$ cat src/rtl/cpu_pkg.sv
// rtl/cpu_pkg.sv - opcode/funct constants and fetch state enum shared with decode
package cpu_pkg;

   localparam logic [31:0] DEFAULT_RESET_PC = 32'h0000_0000;

   // primary opcodes, instr[31:26]
   localparam logic [5:0] OP_RTYPE = 6'b000000;
   localparam logic [5:0] OP_J     = 6'b000010;
   localparam logic [5:0] OP_JAL   = 6'b000011;
   localparam logic [5:0] OP_BEQ   = 6'b000100;
   localparam logic [5:0] OP_BNE   = 6'b000101;
   localparam logic [5:0] OP_ADDI  = 6'b001000;
   localparam logic [5:0] OP_LW    = 6'b100011;
   localparam logic [5:0] OP_SW    = 6'b101011;

   // R-type function codes, instr[5:0]
   localparam logic [5:0] FN_JR    = 6'b001000;
   localparam logic [5:0] FN_JALR  = 6'b001001;
   localparam logic [5:0] FN_ADD   = 6'b100000;
   localparam logic [5:0] FN_SUB   = 6'b100010;
   localparam logic [5:0] FN_AND   = 6'b100100;
   localparam logic [5:0] FN_OR    = 6'b100101;
   localparam logic [5:0] FN_SLT   = 6'b101010;

   typedef enum logic [1:0] {
      FETCH = 2'd0,
      VALID = 2'd1,
      HALT  = 2'd2
   } fetch_state_e;

   // instruction addresses must land on a 4-byte boundary
   function automatic logic is_word_aligned(input logic [1:0] addr_lsb);
      return (addr_lsb == 2'b00);
   endfunction

endpackage

$ cat src/rtl/next_pc_calc.sv
// rtl/next_pc_calc.sv - redirect target selection and jump-register alignment check
module next_pc_calc
   import cpu_pkg::*;
#(
   parameter int ADDR_W = 32
) (
   input  logic [ADDR_W-1:0] pc,
   input  logic [25:0]       instr_index,
   input  logic              br_taken,
   input  logic              jump,
   input  logic              jump_reg,
   input  logic [ADDR_W-1:0] rs_data,
   output logic [ADDR_W-1:0] pc_plus4,
   output logic [ADDR_W-1:0] next_pc,
   output logic              misaligned
);

   logic [ADDR_W-1:0] br_offset;
   logic [ADDR_W-1:0] jump_target;

   // all arithmetic wraps naturally at the top of the address space
   assign pc_plus4    = pc + ADDR_W'(4);
   // imm16 is the low half of the index field; word offset, sign-extended
   assign br_offset   = {{(ADDR_W-18){instr_index[15]}}, instr_index[15:0], 2'b00};
   assign jump_target = {pc_plus4[ADDR_W-1:28], instr_index, 2'b00};

   // priority: jump_reg > jump > br_taken > sequential; a bad jr target keeps pc
   always_comb begin
      misaligned = 1'b0;
      next_pc    = pc_plus4;
      if (jump_reg) begin
         if (!is_word_aligned(rs_data[1:0])) begin
            misaligned = 1'b1;
            next_pc    = pc;
         end else begin
            next_pc = rs_data;
         end
      end else if (jump) begin
         next_pc = jump_target;
      end else if (br_taken) begin
         next_pc = pc_plus4 + br_offset;
      end
   end

endmodule

$ cat src/rtl/fetch_unit.sv
// rtl/fetch_unit.sv - single-outstanding instruction fetch stage with pc and retire counter
module fetch_unit
   import cpu_pkg::*;
#(
   parameter int                ADDR_W   = 32,
   parameter logic [ADDR_W-1:0] RESET_PC = DEFAULT_RESET_PC[ADDR_W-1:0]
) (
   input  logic              clk,
   input  logic              rst_n,
   output logic              imem_req,
   output logic [ADDR_W-1:0] imem_addr,
   input  logic              imem_rvalid,
   input  logic [31:0]       imem_rdata,
   output logic              instr_valid,
   input  logic              instr_ready,
   output logic [31:0]       instr,
   output logic [5:0]        opcode,
   output logic [5:0]        funct,
   output logic [ADDR_W-1:0] pc,
   output logic [ADDR_W-1:0] pc_plus4,
   input  logic              br_taken,
   input  logic              jump,
   input  logic              jump_reg,
   input  logic [31:0]       rs_data,
   output logic              misaligned_err,
   output logic [31:0]       instret
);

   fetch_state_e      state_q;
   fetch_state_e      state_d;
   logic              req_en_q;
   logic [31:0]       instr_q;
   logic [ADDR_W-1:0] pc_q;
   logic [31:0]       instret_q;
   logic              err_q;
   logic              fetch_fire;
   logic              retire;
   logic [ADDR_W-1:0] next_pc;
   logic              misaligned;

   next_pc_calc #(
      .ADDR_W (ADDR_W)
   ) u_next_pc_calc (
      .pc          (pc_q),
      .instr_index (instr_q[25:0]),
      .br_taken    (br_taken),
      .jump        (jump),
      .jump_reg    (jump_reg),
      .rs_data     (rs_data[ADDR_W-1:0]),
      .pc_plus4    (pc_plus4),
      .next_pc     (next_pc),
      .misaligned  (misaligned)
   );

   // state register
   always_ff @(posedge clk or negedge rst_n) begin
      if (!rst_n) begin
         state_q <= FETCH;
      end else begin
         state_q <= state_d;
      end
   end

   // next state and handshake outputs; req is held off until the first edge after reset
   always_comb begin
      state_d     = state_q;
      imem_req    = 1'b0;
      instr_valid = 1'b0;
      fetch_fire  = 1'b0;
      retire      = 1'b0;
      case (state_q)
         FETCH: begin
            imem_req   = req_en_q;
            fetch_fire = req_en_q & imem_rvalid;
            if (fetch_fire) begin
               state_d = VALID;
            end
         end
         VALID: begin
            instr_valid = 1'b1;
            retire      = instr_ready;
            if (retire) begin
               state_d = misaligned ? HALT : FETCH;
            end
         end
         HALT: begin
            state_d = HALT;
         end
         default: begin
            state_d = FETCH;
         end
      endcase
   end

   // datapath: instruction capture, pc update, retire count, sticky alignment error
   always_ff @(posedge clk or negedge rst_n) begin
      if (!rst_n) begin
         req_en_q  <= 1'b0;
         instr_q   <= 32'h0;
         pc_q      <= RESET_PC;
         instret_q <= 32'h0;
         err_q     <= 1'b0;
      end else begin
         req_en_q <= 1'b1;
         if (fetch_fire) begin
            instr_q <= imem_rdata;
         end
         if (retire) begin
            instret_q <= instret_q + 32'd1;
            pc_q      <= next_pc;
            if (misaligned) begin
               err_q <= 1'b1;
            end
         end
      end
   end

   assign imem_addr      = pc_q;
   assign pc             = pc_q;
   assign instr          = instr_q;
   assign opcode         = instr_valid ? instr_q[31:26] : 6'd0;
   assign funct          = instr_valid ? instr_q[5:0]   : 6'd0;
   assign misaligned_err = err_q;
   assign instret        = instret_q;

endmodule

$ cat config.mk
export PLATFORM = ihp-sg13g2
export DESIGN_NAME = fetch_unit
export DESIGN_NICKNAME = d
export VERILOG_FILES = /design/src/rtl/cpu_pkg.sv /design/src/rtl/next_pc_calc.sv /design/src/rtl/fetch_unit.sv
export SDC_FILE = /design/constraint.sdc
export NUM_CORES = 1
export LEC_CHECK = 0
export CORE_MARGIN = 24
export CORE_UTILIZATION = 44
export DETAILED_ROUTE_END_ITERATION = 12
export DONT_BUFFER_PORTS = 1
export GPL_ROUTABILITY_DRIVEN = 0
export PLACE_DENSITY = 0.57
export SLEW_MARGIN = 25
export SYNTH_ARGS = -nofsm -noshare
export SYNTH_HDL_FRONTEND = slang
export SYNTH_SLANG_ARGS = --single-unit
export TNS_END_PERCENT = 10
$ cat constraint.sdc
create_clock -name clk -period 3.6 [get_ports clk]
set_clock_uncertainty 0.2 [all_clocks]
set_input_delay 0.18 -clock clk [delete_from_list [all_inputs] [get_ports clk]]
set_output_delay 0.18 -clock clk [all_outputs]
set_load 0.01 [all_outputs]
---- After elaboration in Yosys (flattened, before gate mapping) ----
Cells that the tools add are included.
word-level totals
  register bits after elaboration ......... 100
  input bits .............................. 71
operators by class
  muxes and demuxes ....................... 16
  bitwise gates (word level) .............. 1
  reduce and logical (&&, ||, !) cells .... 5
  equal/unequal tests ..................... 5
  add/sub/neg operators ................... 3
operators with widths
  cell                                                  number
  two-way mux 32 bit                                    4
  adder 32 x 1 -> 32 bit (second input constant)        1
  adder 32 x 3 -> 32 bit (second input constant)        1
  adder 32 bit                                          1
  two-way mux 6 bit                                     2
  two-way mux 1 bit                                     6
  two-way mux 2 bit                                     3
  case mux 2 bit (3 select lines)                       1
  AND reduction 2 bit                                   3
  logical NOT 2 bit                                     2
  != test 2 bit (second input constant)                 2
  equality test 2 x 1 -> 1 bit (second input constant)  1
  equality test 2 bit (second input constant)           1
  != test 2 x 1 -> 1 bit (second input constant)        1
  AND 1 bit                                             1

---- Depth between registers and ports, before layout ----
Gate-level depths: netlist of the first run.
  depth after elaboration ................. 6
  gate-level depth with buffers ........... 17
  gate-level depth less buffers ........... 11

---- Modules after synthesis ----
From an unflattened synthesis of the first run, not the netlist that was laid out.
unflattened totals
  cell total of the unflattened synthesis .. 1043
  area total of the unflattened synthesis .. 14895.5 µm²
by module, submodules not included
  module        area an instance (µm²)  cells an instance  instances
  fetch_unit    7772.9                  326                1
  next_pc_calc  7122.6                  717                1

---- Worst setup path after synthesis of the first run ----
No wires, ideal clock.
  path kind ............................... flip-flop to flip-flop
  start point ............................. reg pc_q[4], in the netlist imem_addr[4]
  end point ............................... reg pc_q[29], in the netlist imem_addr[29]
  stages on the path, launching flop included .. 15
  data arrival time ....................... 2.088 ns
  data required time ...................... 3.279 ns
  setup slack ............................. 1.191 ns
  clock period less this slack ............ 2.409 ns
  buffers on the path ..................... 3
  path through ............................ dfrbpq_1 buf_8 and4_1 buf_8 nand4_1 buf_4 nor4_2 xor2_1 and4_1 nand3_1 a21oi_2 o21ai_1 nor4_2 mux2_1 nand3_1
between the ends
  word-level cells in the longest chain between the ends .. 5
ends and longest elaborated chain
  item                    RTL line            source
  start, declared         fetch_unit.sv:33    logic [ADDR_W-1:0] pc_q;
  start signal, assigned  fetch_unit.sv:110   pc_q <= next_pc;
  adder 32 x 3 -> 32 bit  next_pc_calc.sv:22  assign pc_plus4 = pc + ADDR_W'(4);
  via pc_plus4[27]        fetch_unit.sv:20    output logic [ADDR_W-1:0] pc_plus4,
  adder 32 bit            next_pc_calc.sv:41  next_pc = pc_plus4 + br_offset;
  two-way mux 32 bit      next_pc_calc.sv:40  end else if (br_taken) begin
  two-way mux 32 bit      next_pc_calc.sv:38  end else if (jump) begin
  two-way mux 32 bit      next_pc_calc.sv:31  if (jump_reg) begin
The timed path passes the listed nets, and every way through them passes these cells.
A chain may end at the register's enable or synchronous reset.

---- Worst setup path after layout of the first run ----
  start point ............................. reg pc_q[5], in the netlist imem_addr[5]
  end point ............................... reg pc_q[25], in the netlist imem_addr[25]
between the ends
  word-level cells in the longest chain between the ends .. 5
ends and longest elaborated chain
  item                      RTL line
  adder 32 x 3 -> 32 bit *  next_pc_calc.sv:22
  adder 32 bit              next_pc_calc.sv:41
  two-way mux 32 bit *      next_pc_calc.sv:40
  two-way mux 32 bit *      next_pc_calc.sv:38
  two-way mux 32 bit *      next_pc_calc.sv:31
Mark *: on every way between the ends. The rest lies on a longest branch, timed or not.

==> flow_metrics.py, run 1 <==
metrics = {
    "finish": {
        "syn_to_final_growth_pct": 13.3,
        "instances_no_fill": 1113,
        "diodes": 0,
        "nets": 1174,
        "drive_gt1_share_pct": 3.68,
    },
    "setup_path": {
        "cp-start-kind": "flip-flop",
        "ff2ff_path_depth": 12,
        "required_ns": 3.59,
        "rrSetupSlack_ns": 0.30,
        "startpoint": "imem_addr[5]",
        "cp.arrival_ns": 3.29,
        "r2r-end": "imem_addr[25]",
        "critical_path_class": "reg -> reg",
        "endpoint_kind": "flip-flop",
        "crit-reg2reg-launch": "imem_addr[5]",
        "crit_fanout": 8,
    },
    "power_and_ir_drop": {
        "intPower_mw": 2.23,
        "clockPowerShare_pct": 39.3,
        "swShare_pct": 16.0,
        "power.switching_mw": 0.426,
        "pwr-share-comb_pct": 4.8,
        "max-vdd-ir-drop_v": 0.00275,
        "seqPwrFrac_pct": 55.9,
        "powerDensity_mw_per_mm2": 165,
        "p_leak_nw": 1040,
    },
    "yosys": {
        "ys_ff_latch": 100,
        "synth_area_mm2": 0.0142,
        "synthFlopType": "dfrbpq_1",
        "yosys_warnings": 1,
        "synth_common_cells": "buf_1 (102), dfrbpq_1 (100), nand2_1 (97)",
        "synth_fp_nets": 1091,
        "synthDistinctLibCells": 40,
        "synth.avg_cell_area_um2": 13.9,
        "postSynthCellCount": 1020,
        "synthMostInstantiatedCell": "buf_1",
        "yosysTopAreaCellShare_pct": 34.4,
        "yosysSeqAreaShare_pct": 34.4,
        "yosys-top-cells-area": "dfrbpq_1 (34%), mux2_1 (6.6%), o21ai_1 (5.5%)",
        "yosysTopAreaCell": "dfrbpq_1",
    },
    "clock_tree": {
        "clk_path_buf_depth": 2,
        "cts_resized": 0,
        "cts_max_level": 4,
        "clock_latency_ns": 0.31,
        "cts_sinks": 100,
        "cts_root_buf": "buf_8",
        "numCtsBuffers": 17,
        "clk_pin_slew_ns": 0.03,
        "cts_tree": "done",
    },
    "sta": {
        "fin_tns_setup_ns": 0,
        "maxClockFrequency_mhz": 303,
        "slew_headroom_pct": 81.6,
        "rsz0062_at_grt": "false",
        "drv_fanout": 1,
        "hold_viol_final": 1,
        "timing.hold.ws_ns": -0.0210,
        "setup_viol": 0,
        "fin_crit_ns": 3.30,
        "worst_pin_slew_ns": 0.462,
        "slew_violations": 0,
        "timing.final.ws_setup_ns": 0.298,
        "period_share_pct": 91.7,
    },
    "global_routing": {
        "use_metal2_pct": 22.5,
        "grt_busiest_layer": "Metal2",
        "overflow": 0,
        "grt.metal3_usage_pct": 17.8,
        "grt_pass1_wl_um": 58100,
        "grt_usage_pct": 10.0,
        "grt_max_degree": 101,
        "grt_pass1_vias": 7493,
        "grtUsagemetal4_pct": 0.356,
        "antenna_found_initial": 0,
    },
    "place": {
        "pre_cts_slack_ns": 0.593,
        "port_buffers": 0,
        "place_inst": 967,
        "dp_hpwl_um": 29300,
    },
    "detailed_routing": {
        "wl_um": 40600,
        "drcViolationCount": 0,
        "metal4WireLength_um": 1510,
        "via_per_inst": 6.78,
        "ant_nets": 0,
        "drt_iter0_drc": 405,
        "vias": 7546,
        "dr.pass1.iters": 5,
        "wl_metal3_um": 20300,
        "wl_per_cell_um": 36.4,
        "wl_metal2_um": 18800,
    },
    "floorplan": {
        "die_h_um": 228,
        "row_count": 46,
        "taps": 0,
        "floorplan.die_area_mm2": 0.0519,
        "initial_utilization_pct": 45.6,
        "core_area_mm2": 0.0312,
        "die_w_um": 228,
        "io_pins": 246,
    },
    "min_path": {
        "min-delay-start": "jump",
        "min_path_type": "in -> reg",
        "holdPathEnd": "imem_addr[18]",
        "hold_path_depth": 4,
    },
    "job": {
        "drv_cap": 0,
    },
    "status": {
        "violations": "hold timing, fanout limit",
        "status": "finished, violations left",
    },
}
==> worst max-delay path by stage <==
stage / slack (ns) / endpoint / cells after the start
3_5_place_dp: 0.59 / imem_addr[18] / 13
6_report: 0.30 / imem_addr[25] / 12
5_1_grt: 0.16 / imem_addr[25] / 12
2_1_floorplan: 1.19 / imem_addr[29] / 14
3_3_place_gp: 0.59 / imem_addr[18] / 13
4_1_cts: 0.22 / imem_addr[19] / 14
==> flip-flops by register name, summed over array words and instances, names as in the netlist <==
signal	flops
imem_addr	32
instr	32
instret	32
misaligned_err	1
req_en_q	1
state_q	2
==> what timing repair did <==
action / CTS / global route
setup buffers: 0 / 2
hold endpoints to repair: 171 / 1
hold buffers: 92 / 1
setup endpoints to repair: 0 / 2
==> logic make-up (layout without fill, tap and decap cells) <==
kind of cell           after synthesis  in the layout  synth area share [%]
multiplexers                        53             53                  6.90
XOR/XNOR                            68             68                  6.94
other                                1              1                0.0510
AND/OR/NAND/NOR                    421            421                  27.5
AO/OA/AOI/OAI                      203            203                  14.3
flip-flops                         100            100                  34.4
buffers and inverters              174            267                  9.96
==> critical path, stage by stage (launching register included) <==
cell and delay (ns):
dfrbpq_1 0.36, and4_1 0.25, nand4_1 0.40, nor2_2 0.25
nand4_1 0.16, a221oi_1 0.31, nand2_2 0.11, a221oi_1 0.26
nor2b_2 0.20, mux2_1 0.12, a21o_1 0.11, a22oi_1 0.05
dlygate4sd3_1 0.39
==> metal layers <==
layer	vias up	part of all wire, %
Metal1	3738	-
Metal2	3625	46
Metal3	183	50
Metal4	0	3.7
Metal5	-	0
==> cell type report <==
cell class,count,area [um^2]
clock buffer,17,749
clock inverter,12,65.3
fill,1783,15100
inverter,44,241
multi-input combinational,745,7910
sequential,100,4900
tie,1,7.26
timing repair buffer,194,2260
==> power groups by stage <==
stage | Sequential [mW] | Combinational [mW] | Clock [mW]
6_report | 1.48 | 0.128 | 1.04
5_1_grt | 1.48 | 0.140 | 1.10
4_1_cts | 1.49 | 0.120 | 1.06
3_5_place_dp | 1.50 | 0.0443 | 0
3_3_place_gp | 1.50 | 0.0440 | 0
2_1_floorplan | 1.50 | 0.0404 | 0
==> metrics by stage <==
stage                     util (%)  instance area [um^2]  total power, mW
after floorplan                  -                 14200             1.54
after global placement        43.6                 13600             1.54
after detailed placement      43.6                 13600             1.54
after CTS                     51.0                 15900             2.67
after global routing          51.7                 16100             2.72
final                         51.7                 16100             2.66
==> cells in the final DEF (no fill, tap or decap), types with 3 or more instances in the layout <==
cell           count
buf_1            100
nand2_1           97
a221oi_1          14
and4_1            14
nor3_2             3
and2_1            35
dlygate4sd3_1     93
nor2_2             3
nor3_1            41
buf_16            16
nor2_1            64
dfrbpq_1         100
xnor2_1           47
nand3_1           44
nand2_2            3
inv_1             55
or3_1              6
nor4_1            16
xor2_1            21
a22oi_1           18
mux2_1            52
a21o_1            20
and3_2             6
a21oi_1           63
nor2b_1           10
nand3b_1          11
nand4_1           25
or4_1              4
nand2b_1          16
nor4_2             5
and3_1             7
o21ai_1           87
or2_1             10
Note: power is estimated with default switching activity, not from simulation.
==> run 2, diff against run 1 <==
--- a/config.mk
+++ b/config.mk
@@ -5,12 +5,14 @@
 export SDC_FILE = /design/constraint.sdc
 export NUM_CORES = 1
 export LEC_CHECK = 0
+export ABC_AREA = 1
+export CORE_ASPECT_RATIO = 1.2
 export CORE_MARGIN = 24
 export CORE_UTILIZATION = 44
 export DETAILED_ROUTE_END_ITERATION = 12
 export DONT_BUFFER_PORTS = 1
 export GPL_ROUTABILITY_DRIVEN = 0
-export PLACE_DENSITY = 0.57
+export PLACE_DENSITY = 0.58
 export SLEW_MARGIN = 25
 export SYNTH_ARGS = -nofsm -noshare
 export SYNTH_HDL_FRONTEND = slang
==> constraint.sdc (replaced) <==
create_clock -name clk -period 4 [get_ports clk]
set_clock_uncertainty 0.2 [all_clocks]
set_input_delay 0.2 -clock clk [delete_from_list [all_inputs] [get_ports clk]]
set_output_delay 0.2 -clock clk [all_outputs]
set_load 0.01 [all_outputs]
==> run 2 against run 1 <==
Effect of this change:
- the run ends with fanout limit unresolved
- synthesized cell count is 18% lower
- critical path type unchanged
- highest routed layer unchanged
- worst hold slack better by 0.025 ns
- non-clock buffer count down 27
- largest power group unchanged
- sequential power grew 48%
- critical endpoint is now imem_addr[30]
==> flow_metrics.py, run 2 <==
metrics = {
    "status": {
        "status": "finished, violations left",
        "violations": "fanout limit",
    },
    "yosys": {
        "postSynthCellCount": 835,
        "synth_fp_nets": 906,
        "yosysTopAreaCellShare_pct": 42.1,
        "synth.avg_cell_area_um2": 13.9,
        "synth_common_cells": "inv_1 (108), dfrbpq_1 (100), nor2_1 (91)",
        "yosys-top-cells-area": "dfrbpq_1 (42%), xnor2_1 (7.7%), nor2_1 (5.7%)",
        "synthFlopType": "dfrbpq_1",
        "synth_area_mm2": 0.0116,
        "synthMostInstantiatedCell": "inv_1",
        "ys_ff_latch": 100,
        "yosysTopAreaCell": "dfrbpq_1",
        "synthDistinctLibCells": 32,
        "yosysSeqAreaShare_pct": 42.1,
        "yosys_warnings": 1,
    },
    "sta": {
        "period_share_pct": 94.8,
        "drv_fanout": 1,
        "timing.hold.ws_ns": 0.00417,
        "fin_tns_setup_ns": 0,
        "fin_crit_ns": 3.79,
        "slew_headroom_pct": 81.0,
        "worst_pin_slew_ns": 0.478,
        "rsz0062_at_grt": "true",
        "hold_viol_final": 0,
        "setup_viol": 0,
        "slew_violations": 0,
        "maxClockFrequency_mhz": 264,
    },
    "finish": {
        "diodes": 0,
        "final_cell_mix": "inv_1 (116), dfrbpq_1 (99), nor2_1 (89)",
        "fin_util_pct": 54.0,
        "fill_cells": 1464,
        "syn_to_final_growth_pct": 19.9,
        "multiInputGateArea_mm2": 0.00558,
        "nets": 1029,
        "seqCellArea_mm2": 0.00490,
        "drive_gt1_share_pct": 9.09,
        "final_common_cell": "inv_1",
    },
    "detailed_routing": {
        "vias": 5979,
        "drcViolationCount": 0,
        "ant_nets": 0,
        "drt_iter0_drc": 330,
        "via_per_inst": 6.18,
        "wl_um": 31200,
        "wl_per_cell_um": 32.2,
        "dr.pass1.iters": 4,
    },
    "clock_tree": {
        "clock_latency_ns": 0.30,
        "cts_sinks": 100,
        "cts_tree": "done",
        "cts_root_buf": "buf_8",
        "clk_pin_slew_ns": 0.03,
        "numCtsBuffers": 17,
        "clk_path_buf_depth": 2,
        "cts_max_level": 4,
    },
    "global_routing": {
        "overflow": 0,
        "grt_usage_pct": 8.98,
        "grt_max_degree": 101,
        "grt_pass1_wl_um": 44600,
        "grt_pass1_vias": 5870,
        "antenna_found_initial": 0,
    },
    "power_and_ir_drop": {
        "intPower_mw": 3.16,
        "pwr-share-comb_pct": 37.2,
        "max-vdd-ir-drop_v": 0.00325,
        "p_leak_nw": 829,
        "clockPowerShare_pct": 18.6,
        "powerDensity_mw_per_mm2": 355,
        "swShare_pct": 36.3,
        "power.switching_mw": 1.80,
        "power_mw": 4.95,
        "seqPwrFrac_pct": 44.2,
    },
    "setup_path": {
        "crit_fanout": 6,
        "critical_path.most_common_cell": "nand2_2",
        "critical_path_class": "reg -> reg",
        "endpoint_kind": "flip-flop",
        "required_ns": 3.98,
        "cp.arrival_ns": 3.78,
        "cp-start-kind": "flip-flop",
        "cp_slowest_cell": "xor2_1",
        "slowest_delay_ns": 0.25,
    },
    "place": {
        "dp_hpwl_um": 22500,
        "port_buffers": 0,
    },
    "min_path": {
        "min_path_type": "in -> reg",
    },
    "floorplan": {
        "io_pins": 246,
        "die_w_um": 196,
        "core_area_mm2": 0.0258,
        "initial_utilization_pct": 45.1,
        "row_count": 46,
        "taps": 0,
        "die_h_um": 226,
        "floorplan.die_area_mm2": 0.0444,
    },
    "job": {
        "drv_cap": 0,
    },
}
-- run 2: changes by cell type after synthesis, sizes merged, moves of 14 or more --
cell / change
a21o: -17
xnor2: +15
and4: -14
mux2: -40
nor4: -21
and2: -31
nor2: +37
nand4: -25
nor3: -40
buf: -67
inv: +68
o21ai: -22
nor2b: +17
-- run 2: final cells by class --
class,count,share of cell area (%)
multi-input cells,559,40.1
clock buffers,17,5.38
repair buffers,167,14.4
inverters,112,4.53
tie cells,1,0.0521
flip-flops and latches,100,35.2
clock inverters,12,0.469
-- run 2: worst paths after layout --
path	slack (ns)	endpoint	startpoint	cells past startpoint
max in group asynchronous	2.26	instr[21]	rst_n	6
min in group asynchronous	0.54	instret[16]	rst_n	3
hold reg to reg	0.10	state_q[1]	state_q[0]	1
setup / recovery	0.21	imem_addr[30]	imem_addr[4]	39
hold / removal	0.004	imem_addr[2]	jump	4
setup reg to reg	0.21	imem_addr[30]	imem_addr[4]	39
-- run 2: critical path: cells and delay by family, from the launching register on --
family | cells | cell delay [ns]
and+or+nand+nor | 34 | 2.55
xor gates and xnor gates | 2 | 0.44
DFF | 1 | 0.23
buffers and inverters | 2 | 0.19
AOI/OAI and AO/OA | 1 | 0.07
-- run 2: power by group through the flow --
stage / sequential, mW / clock, mW / combinational, mW
2_1_floorplan: 2.05 / 0 / 1.42
3_3_place_gp: 2.21 / 0 / 1.58
3_5_place_dp: 2.22 / 0 / 1.63
4_1_cts: 2.21 / 0.951 / 1.75
5_1_grt: 2.24 / 0.993 / 2.06
6_report: 2.19 / 0.922 / 1.84
-- run 2: logic make-up (layout without fill, tap and decap cells) --
family / Yosys count / after routing / share of synthesized area (%)
AO/OA/AOI/OAI: 153 / 153 / 13.0
XOR/XNOR: 80 / 80 / 9.99
buffers and inverters: 175 / 308 / 10.0
flip-flops: 100 / 100 / 42.1
multiplexers: 12 / 12 / 1.87
other: 1 / 1 / 0.0624
AND/OR/NAND/NOR: 314 / 314 / 22.9
-- run 2: repair_timing --
action                                  in CTS  in global routing
hold endpoints to repair                   171                  1
hold buffers                                86                  1
setup buffers                                0                 24
endpoints found under the setup margin       0                 11
resized for setup                            0                 15
-- run 2: metal layers --
layer | global-route usage [%] | wire [um] | vias to the layer above
Metal3 | 14.1 | 13700 | 162
Metal4 | 0.339 | 991 | 0
Metal2 | 22.4 | 16500 | 2837
Metal5 | 0 | 0 | -
Metal1 | - | - | 2980
-- run 2: through the flow --
step | instance area (um^2) | instances | worst slack (ns)
2_1_floorplan | 11600 | 835 | 0.700
3_3_place_gp | 11300 | 805 | 0.257
3_5_place_dp | 11300 | 805 | 0.137
4_1_cts | 13500 | 920 | 0.0143
5_1_grt | 13900 | 968 | -0.130
6_report | 13900 | 968 | 0.207
==> run 3, diff against run 2 <==
==> constraint.sdc (replaced) <==
create_clock -name clk -period 4 [get_ports clk]
set_clock_uncertainty 0.2 [all_clocks]
set_input_delay 0.8 -clock clk [delete_from_list [all_inputs] [get_ports clk]]
set_output_delay 0.8 -clock clk [all_outputs]
set_load 0.01 [all_outputs]
==> run 3 against run 2 <==
Effect of this change:
- the flow finishes with violations (fanout limit, setup timing)
- register-to-register slack worse by 0.37 ns
- worst hold slack better by 0.094 ns
- sequential share of layout area up 2.6 points
- critical path type unchanged
- critical endpoint is now imem_addr[15]
==> flow_metrics.py, run 3 (synthesized netlist as in run 2, its figures left out) <==
metrics = {
    "floorplan": {
        "io_pins": 246,
        "die_h_um": 226,
        "initial_utilization_pct": 45.1,
        "taps": 0,
        "die_w_um": 196,
        "row_count": 46,
        "floorplan.die_area_mm2": 0.0444,
        "core_area_mm2": 0.0258,
    },
    "power_and_ir_drop": {
        "powerDensity_mw_per_mm2": 377,
        "power_mw": 4.90,
        "seqPwrFrac_pct": 44.5,
        "intPower_mw": 3.11,
        "pwr-share-comb_pct": 36.6,
        "power.switching_mw": 1.78,
        "clockPowerShare_pct": 18.9,
        "swShare_pct": 36.4,
        "p_leak_nw": 863,
        "max-vdd-ir-drop_v": 0.00910,
    },
    "setup_path": {
        "rrSetupSlack_ns": -0.16,
        "slowest_delay_ns": 0.18,
        "crit_fanout": 3,
        "r2r-end": "imem_addr[15]",
        "endpoint_kind": "flip-flop",
        "required_ns": 3.96,
        "cp_slowest_cell": "dfrbpq_1",
        "critical_path.most_common_cell": "buf_1",
        "crit-reg2reg-launch": "imem_addr[4]",
        "cp-start-kind": "flip-flop",
        "crit_family": "buffers and inverters",
        "ff2ff_path_depth": 48,
        "cp.arrival_ns": 4.12,
        "worst-path-buf-inv": 33,
        "critical_path_class": "reg -> reg",
    },
    "sta": {
        "fin_tns_setup_ns": -0.159,
        "period_share_pct": 104,
        "slew_headroom_pct": 83.6,
        "maxClockFrequency_mhz": 240,
        "worst_pin_slew_ns": 0.411,
        "hold_viol_final": 0,
        "timing.final.ws_setup_ns": -0.159,
        "rsz0062_at_grt": "true",
        "slew_violations": 0,
        "setup_viol": 1,
        "fin_crit_ns": 4.16,
        "drv_fanout": 1,
    },
    "global_routing": {
        "grt_usage_pct": 8.51,
        "grt.metal3_usage_pct": 13.3,
        "grt_pass1_vias": 5453,
        "overflow": 0,
        "grt_busiest_layer": "Metal2",
        "grt_max_degree": 101,
        "grt_pass1_wl_um": 41700,
        "antenna_found_initial": 0,
        "grtUsagemetal4_pct": 0.0796,
        "use_metal2_pct": 21.6,
    },
    "min_path": {
        "holdPathEnd": "state_q[1]",
        "hold_path_depth": 1,
        "min_path_type": "reg -> reg",
        "min-delay-start": "state_q[0]",
    },
    "clock_tree": {
        "cts_sinks": 100,
        "cts_max_level": 4,
        "cts_root_buf": "buf_8",
        "clock_latency_ns": 0.30,
        "numCtsBuffers": 17,
        "clk_path_buf_depth": 2,
        "cts_tree": "done",
        "clk_pin_slew_ns": 0.03,
        "cts_hold_buffers": 0,
    },
    "detailed_routing": {
        "wl_per_cell_um": 31.9,
        "dr.pass1.iters": 4,
        "drt_iter0_drc": 358,
        "ant_nets": 0,
        "drcViolationCount": 0,
        "vias": 5801,
        "wl_um": 29900,
        "via_per_inst": 6.18,
    },
    "finish": {
        "diodes": 0,
        "nets": 999,
        "final_common_cell": "buf_1",
        "drive_gt1_share_pct": 10.3,
        "final_cell_mix": "buf_1 (133), inv_1 (114), dfrbpq_1 (99)",
        "syn_to_final_growth_pct": 11.6,
    },
    "status": {
        "violations": "fanout limit, setup timing",
        "status": "finished, violations left",
    },
    "job": {
        "drv_cap": 0,
    },
    "place": {
        "port_buffers": 0,
        "dp_hpwl_um": 22200,
    },
}
[run 3: changes by cell type in the layout (fill, tap and decap cells not counted), moves of 3 or more]
cell	previous run	this run
a21oi_1	59	56
a21oi_2	1	4
buf_1	78	133
dlygate4sd3_1	85	0
[run 3: per-layer routing]
layer | vias up | routed length (um)
Metal5 | - | 0
Metal4 | 0 | 856
Metal3 | 149 | 12900
Metal2 | 2744 | 16100
Metal1 | 2908 | -
[run 3: final cells by class]
type	instances	area, um^2
clock inverters	12	65.3
repair buffers	137	1010
multi-input cells	559	5610
fillers	1532	12800
flip-flops and latches	100	4900
tie cells	1	7.26
clock buffers	17	749
inverters	112	635
[run 3: worst max path at each step]
| stage | slack, ns | cells past startpoint | to | from |
|---|---|---|---|---|
| 3_5_place_dp | 0.05 | 30 | instret[31] | instr_ready |
| 3_3_place_gp | 0.15 | 30 | instret[31] | instr_ready |
| 2_1_floorplan | 0.39 | 30 | instret[31] | instr_ready |
| 6_report | -0.16 | 48 | imem_addr[15] | imem_addr[4] |
| 4_1_cts | 0.0006 | 28 | pc_plus4[30] | imem_addr[2] |
| 5_1_grt | -0.49 | 48 | imem_addr[15] | imem_addr[3] |
[run 3: power by group through the flow]
stage	Sequential, mW	Combinational, mW	Clock [mW]
2_1_floorplan	2.05	1.42	0
3_3_place_gp	2.20	1.58	0
3_5_place_dp	2.21	1.62	0
4_1_cts	2.20	1.64	0.949
5_1_grt	2.23	1.98	0.988
6_report	2.18	1.79	0.925
[run 3: metrics by stage]
step	setup WS (ns)	util, %	instance area [um^2]	hold WS, ns	cells
after floorplan	0.388	-	11600	0.0751	835
after global placement	0.155	43.9	11300	0.0807	806
after detailed placement	0.0535	43.9	11300	0.0935	806
after CTS	0.000569	48.4	12500	0.101	878
after global routing	-0.487	50.3	13000	0.111	938
final	-0.159	50.3	13000	0.0983	938
[run 3: repair_timing]
| item | in CTS | in global routing |
|---|---|---|
| setup endpoints to repair | 2 | 19 |
| gates resized for setup | 4 | 19 |
| setup buffers | 43 | 66 |
| pin swaps | 14 | 29 |
